<file path="config.mk">
export PLATFORM = asap7
export DESIGN_NAME = uart_rx_byte
export DESIGN_NICKNAME = d
export VERILOG_FILES = /design/src/rtl/uart_rx_byte_pkg.sv /design/src/rtl/uart_baud_tick.sv /design/src/rtl/uart_rx_byte.sv
export SDC_FILE = /design/constraint.sdc
export NUM_CORES = 1
export LEC_CHECK = 0
export ABC_AREA = 0
export BUFFER_PORTS_ARGS = -buffer_cell BUFx2_ASAP7_75t_R
export CORE_UTILIZATION = 54
export CORNER = WC
export DETAILED_ROUTE_END_ITERATION = 8
export GPL_TIMING_DRIVEN = 0
export PLACE_DENSITY = 0.87
export RECOVER_POWER = 50
export SYNTH_ARGS = -nofsm -noshare
export SYNTH_HDL_FRONTEND = slang
export SYNTH_SLANG_ARGS = --single-unit
</file>
<file path="constraint.sdc">
# times in ps, capacitances in fF
create_clock -name clk -period 410 [get_ports clk]
set_input_delay 61.5 -clock clk [delete_from_list [all_inputs] [get_ports clk]]
set_output_delay 61.5 -clock clk [all_outputs]
set_load 10 [all_outputs]
</file>
<file path="src/rtl/uart_rx_byte_pkg.sv">
// uart_rx_byte_pkg: shared UART receiver state encodings, default line settings and divider rounding.
package uart_rx_byte_pkg;
    typedef enum logic [2:0] {RX_IDLE, RX_START, RX_DATA, RX_STOP, RX_BREAK} rx_state_e;
    localparam int DEF_CLK_HZ = 50_000_000;
    localparam int DEF_BAUD = 115200;
    function automatic int tick_div(input int clk_hz, input int baud, input int os);
        return (clk_hz + (baud * os) / 2) / (baud * os);
    endfunction
endpackage

</file>
<file path="src/rtl/uart_baud_tick.sv">
// uart_baud_tick: free-running divider emitting a 1-cycle tick every DIV clocks, restartable by clr.
module uart_baud_tick #(
    parameter int DIV = 27
) (
    input  logic clk,
    input  logic rst,
    input  logic clr,
    output logic tick
);
    localparam int W = (DIV > 1) ? $clog2(DIV) : 1;
    logic [W-1:0] cnt_q, cnt_d;
    always_comb begin
        tick = !clr && cnt_q == W'(DIV - 1);
        cnt_d = (clr || tick) ? '0 : cnt_q + 1'b1;
    end
    always_ff @(posedge clk) begin
        if (rst) cnt_q <= '0;
        else cnt_q <= cnt_d;
    end
endmodule

</file>
<file path="src/rtl/uart_rx_byte.sv">
// uart_rx_byte: 8N1 oversampling UART receiver with majority-vote bit decisions and break handling.
module uart_rx_byte
    import uart_rx_byte_pkg::*;
#(
    parameter int CLK_HZ = DEF_CLK_HZ,
    parameter int BAUD = DEF_BAUD,
    parameter int OVERSAMPLE = 16
) (
    input  logic       clk,
    input  logic       rst,
    input  logic       RxD,
    output logic       ValidData,
    output logic [7:0] ReceivedData,
    output logic       FrameError,
    output logic       RxBusy
);
    localparam int TICK_DIV = tick_div(CLK_HZ, BAUD, OVERSAMPLE);
    localparam int TW = $clog2(OVERSAMPLE);
    localparam logic [TW-1:0] T_S0 = TW'(OVERSAMPLE / 2 - 1);
    localparam logic [TW-1:0] T_S1 = TW'(OVERSAMPLE / 2);
    localparam logic [TW-1:0] T_DEC = TW'(OVERSAMPLE / 2 + 1);
    localparam logic [TW-1:0] T_END = TW'(OVERSAMPLE - 1);

    rx_state_e state_q, state_d;
    logic s1_q, rxs_q, rxs_prev_q;
    logic [TW-1:0] tcnt_q, tcnt_d;
    logic [2:0] bidx_q, bidx_d;
    logic [1:0] smp_q, smp_d;
    logic [7:0] shift_q, shift_d, data_q, data_d;
    logic valid_q, valid_d, ferr_q, ferr_d;
    logic tick, start_det, maj, dec, bend, stop_dec;

    assign start_det = state_q == RX_IDLE && rxs_prev_q && !rxs_q;
    assign maj = (smp_q[0] & smp_q[1]) | (rxs_q & (smp_q[0] | smp_q[1]));
    assign dec = tick && tcnt_q == T_DEC;
    assign bend = tick && tcnt_q == T_END;
    assign stop_dec = state_q == RX_STOP && dec;

    uart_baud_tick #(.DIV(TICK_DIV)) u_tick (
        .clk (clk),
        .rst (rst),
        .clr (start_det),
        .tick(tick)
    );

    always_ff @(posedge clk) begin
        if (rst) begin
            s1_q       <= 1'b1;
            rxs_q      <= 1'b1;
            rxs_prev_q <= 1'b1;
            state_q    <= RX_IDLE;
            tcnt_q     <= '0;
            bidx_q     <= '0;
            smp_q      <= '0;
            shift_q    <= '0;
            data_q     <= '0;
            valid_q    <= 1'b0;
            ferr_q     <= 1'b0;
        end else begin
            s1_q       <= RxD;
            rxs_q      <= s1_q;
            rxs_prev_q <= rxs_q;
            state_q    <= state_d;
            tcnt_q     <= tcnt_d;
            bidx_q     <= bidx_d;
            smp_q      <= smp_d;
            shift_q    <= shift_d;
            data_q     <= data_d;
            valid_q    <= valid_d;
            ferr_q     <= ferr_d;
        end
    end

    always_comb begin
        state_d = state_q;
        case (state_q)
            RX_IDLE:  state_d = start_det ? RX_START : RX_IDLE;
            RX_START: state_d = (dec && maj) ? RX_IDLE : bend ? RX_DATA : RX_START;
            RX_DATA:  state_d = (bend && bidx_q == 3'd7) ? RX_STOP : RX_DATA;
            RX_STOP:  state_d = dec ? (maj ? RX_IDLE : RX_BREAK) : RX_STOP;
            RX_BREAK: state_d = (tick && rxs_q && tcnt_q == T_END) ? RX_IDLE : RX_BREAK;
            default:  state_d = RX_IDLE;
        endcase
    end

    // In BREAK the tick counter instead counts consecutive high ticks.
    always_comb begin
        tcnt_d = (start_det || stop_dec) ? '0 :
                 !tick ? tcnt_q :
                 (state_q == RX_BREAK && !rxs_q) ? '0 :
                 (tcnt_q == T_END) ? '0 : tcnt_q + 1'b1;
        bidx_d = state_q == RX_START ? '0 : (state_q == RX_DATA && bend) ? bidx_q + 3'd1 : bidx_q;
        smp_d = (tick && (tcnt_q == T_S0 || tcnt_q == T_S1)) ? {smp_q[0], rxs_q} : smp_q;
        shift_d = (state_q == RX_DATA && dec) ? {maj, shift_q[7:1]} : shift_q;
        valid_d = stop_dec && maj;
        ferr_d = stop_dec && !maj;
        data_d = valid_d ? shift_q : data_q;
    end

    always_comb begin
        ValidData = valid_q;
        ReceivedData = data_q;
        FrameError = ferr_q;
        RxBusy = state_q != RX_IDLE;
    end
endmodule

</file>
==> results_dict.tcl <==
set metrics [dict create \
    clock-sinks 38 \
    portBuffers 13 \
    grt_pass1_vias 1758 \
    wl_per_cell_um 1.48 \
    cts_tree "built" \
    syn-num-nets 220 \
    r2r-end "ReceivedData[1]$_SDFFE_PP0P_" \
    diodes 0 \
    synthCells 217 \
    crit_type "reg -> reg" \
    die_h_um 9.21 \
    worst_slack_ps -13.9 \
    finalSetupTns_ps -118 \
    start_util_pct 55.8 \
    synth_cell_types 31 \
    htreeDepth 2 \
    use_m2_pct 14.2 \
    yosys_warnings 1 \
    timing.final.crit_share_pct 103 \
    finalHoldViolCount 0 \
    drive_gt1_share_pct 46.4 \
    nFillCells 243 \
    vias 1889 \
    syn_to_final_growth_pct 16.5 \
    antenna_left 0 \
    timing.fmax_mhz 2360 \
    cp_slowest_cell "OR5x1" \
    reg2reg_from "u_tick.cnt_q[0]$_SDFF_PP0_" \
    gr-total-overflow 0 \
    die-width_um 9.21 \
    grt_busiest_layer "M3" \
    reg2reg_depth 7 \
    crit_start "u_tick.cnt_q[0]$_SDFF_PP0_" \
    vias_per_cell 6.25 \
    failed_checks "negative setup slack" \
    grt_pass1_wl_um 755 \
    grt_usage_pct 6.77 \
    endpoint "ReceivedData[1]$_SDFFE_PP0P_" \
    cp.arrival_ps 496 \
    avgSynthCellArea_um2 0.130 \
    maxSlewViolCount 0 \
    syn_area_um2 28.1 \
    numCtsBuffers 5 \
    required_ps 482 \
    max_stage_delay_ps 93 \
    ys_ff_latch 38 \
    root_buffer "BUFx2" \
    end_kind "flop" \
    clkTransAtPathRegs_ps 52 \
    tightestPinTransition_ps 90.9 \
    ys_seq_area_share_pct 39.4 \
    startpoint_type "flop" \
    final_area_um2 32.8 \
    gr-usage-m4_pct 1.52 \
    cp_max_fo 6 \
    final_cells 302 \
    drc 0 \
    rsz0062_at_grt "yes" \
    grt_max_degree 12 \
    skew_ps 9.73 \
    path_cells "INVx1 > OR5x1 > OR5x1 > BUFx6f > BUFx12f > BUFx6f > OA211x2" \
    relSlewSlack_pct 71.6 \
    wl_um 446 \
    place_inst 282 \
    setup_viol 16 \
    cap_violations 0 \
    post-route-util_pct 65.0 \
    gp_congestion 0.487 \
    first_pass_iters 3 \
    io_pins 14 \
    fin_nets 253 \
    irDropWorstVdd_mv 1.60 \
    core_um2 50.4 \
    powerDensity_nw_per_um2 4680 \
    dieArea_um2 84.9 \
    p_leak_nw 494 \
    place_hpwl_um 294 \
    fin_crit_ps 424 \
    insertion_delay_ps 78 \
    dr.first_iter.drc_count 39 \
    status "complete, but fails checks" \
    cts.path.max_buffers 2 \
    use_m3_pct 14.6 \
    placed_cell_area_um2 30.6 \
    num_rows 26 \
    r2r_slack_ps -14 \
    min_path_type "in -> reg" \
]
## report_power, final
part / total, mW / switching [mW] / internal (mW)
clock network: 0.0525 / 0.0267 / 0.0258
registers: 0.0878 / 0.000625 / 0.0871
logic: 0.0130 / 0.00684 / 0.00580
total: 0.153 / 0.0342 / 0.119
## synth_stat cells (all sizes together)
cell,n,share of area [%]
AND5,1,0.41
OA21,5,1.8
AND3,8,2.5
AO33,1,0.52
NAND2,25,7.8
DFFHQN,38,39
OAI21,2,0.83
OR5,5,2.1
XOR2,3,1.7
MAJ,1,0.47
OA31,2,1.6
AO21,1,0.31
BUF,29,12
OR4,9,3.3
AND4,3,1.1
AND2,7,2.2
AOI21,3,1.2
NOR2,5,1.6
AO32,1,0.41
NOR3,1,0.57
OA211,21,8.7
OR2,3,0.93
OR3,4,1.2
INV,37,5.9
AOI211,1,0.62
AO221,1,0.52
## final cells by class
class | instances | area [µm²] | share of cell area (%)
Clock buffer | 7 | 0.773 | 2.36
Timing Repair Buffer | 43 | 3.83 | 11.7
Tap cell | 52 | 1.52 | 4.63
Inverter | 37 | 1.65 | 5.03
Multi-Input combinational cell | 113 | 12.4 | 37.8
Sequential cell | 38 | 11.1 | 33.8
Buffer | 12 | 1.53 | 4.67
## registers in the layout, indices dropped and copies added (netlist names)
signal / cells
FrameError: 1
ReceivedData: 8
ValidData: 1
bidx_q: 3
rxs_prev_q: 1
rxs_q: 1
s1_q: 1
shift_q: 8
smp_q: 2
state_q: 3
tcnt_q: 4
u_tick.cnt_q: 5
## critical path, delay by kind of cell (launching register included)
kind                   cells  cell delay [ps]
AND/OR/NAND/NOR            2              171
AO/OA/AOI/OAI              1               46
flip-flops                 1               90
buffers and inverters      4              109
## routing by layer
| layer | part of all wire [%] | vias up | routed length, µm |
|---|---|---|---|
| M7 | 0 | - | 0 |
| M6 | 0 | 0 | 0 |
| M5 | 2.2 | 0 | 10 |
| M4 | 6.5 | 12 | 29 |
| M3 | 52 | 84 | 232 |
| M2 | 39 | 1019 | 173 |
| M1 | - | 774 | - |
## what timing repair did
action	4_1_cts	5_1_grt
hold buffers	0	0
cloned	2	0
hold endpoints to repair	0	0
pin swaps	24	8
gates resized for setup	11	5
endpoints found under the setup margin	24	28
setup buffers	26	2
## metrics by stage
| stage | setup WS [ps] | hold slack [ps] | total power, mW |
|---|---|---|---|
| final | -13.9 | 11.4 | 0.153 |
| after global routing | -23.7 | 4.63 | 0.157 |
| after CTS | -20.4 | 8.46 | 0.154 |
| after detailed placement | -62.1 | 69.4 | 0.103 |
| after global placement | -59.2 | 68.0 | 0.103 |
| after floorplan | -37.5 | 67.4 | 0.101 |
## cell families (layout without fill, tap and decap cells)
logic type,after synthesis,in the layout,synth area share [%]
compound gates,38,38,16.5
xor+xnor,3,3,1.71
fa+ha+maj,1,1,0.467
simple gates,71,71,23.6
flops,38,38,39.4
buf+inv,66,99,18.3
## cells in the final DEF, fill, tap and decap left out, types with 2 or more instances in the layout
cell type	n
OA31x2	2
OR2x2	3
AND4x1	3
OA211x2	21
AND2x2	7
NAND2x2	7
OR4x1	9
OR5x1	5
INVx1	35
OA21x2	5
AOI21x1	3
BUFx6f	11
DFFHQNx1	38
NOR2x1	4
INVx2	2
BUFx3	5
BUFx4	2
OR3x1	4
BUFx10	2
XOR2x2	3
OAI21x1	2
AND3x1	7
BUFx12f	2
NAND2x1	18
BUFx2	39
## how the worst min path moves through the flow
stage                    start               end  cells after the start
5_1_grt                    RxD   s1_q$_SDFF_PP1_                      2
2_1_floorplan  s1_q$_SDFF_PP1_  rxs_q$_SDFF_PP1_                      1
3_5_place_dp   s1_q$_SDFF_PP1_  rxs_q$_SDFF_PP1_                      1
6_report                   RxD   s1_q$_SDFF_PP1_                      2
3_3_place_gp   s1_q$_SDFF_PP1_  rxs_q$_SDFF_PP1_                      1
4_1_cts                    RxD   s1_q$_SDFF_PP1_                      2
Note: power is estimated with default switching activity, not from simulation.
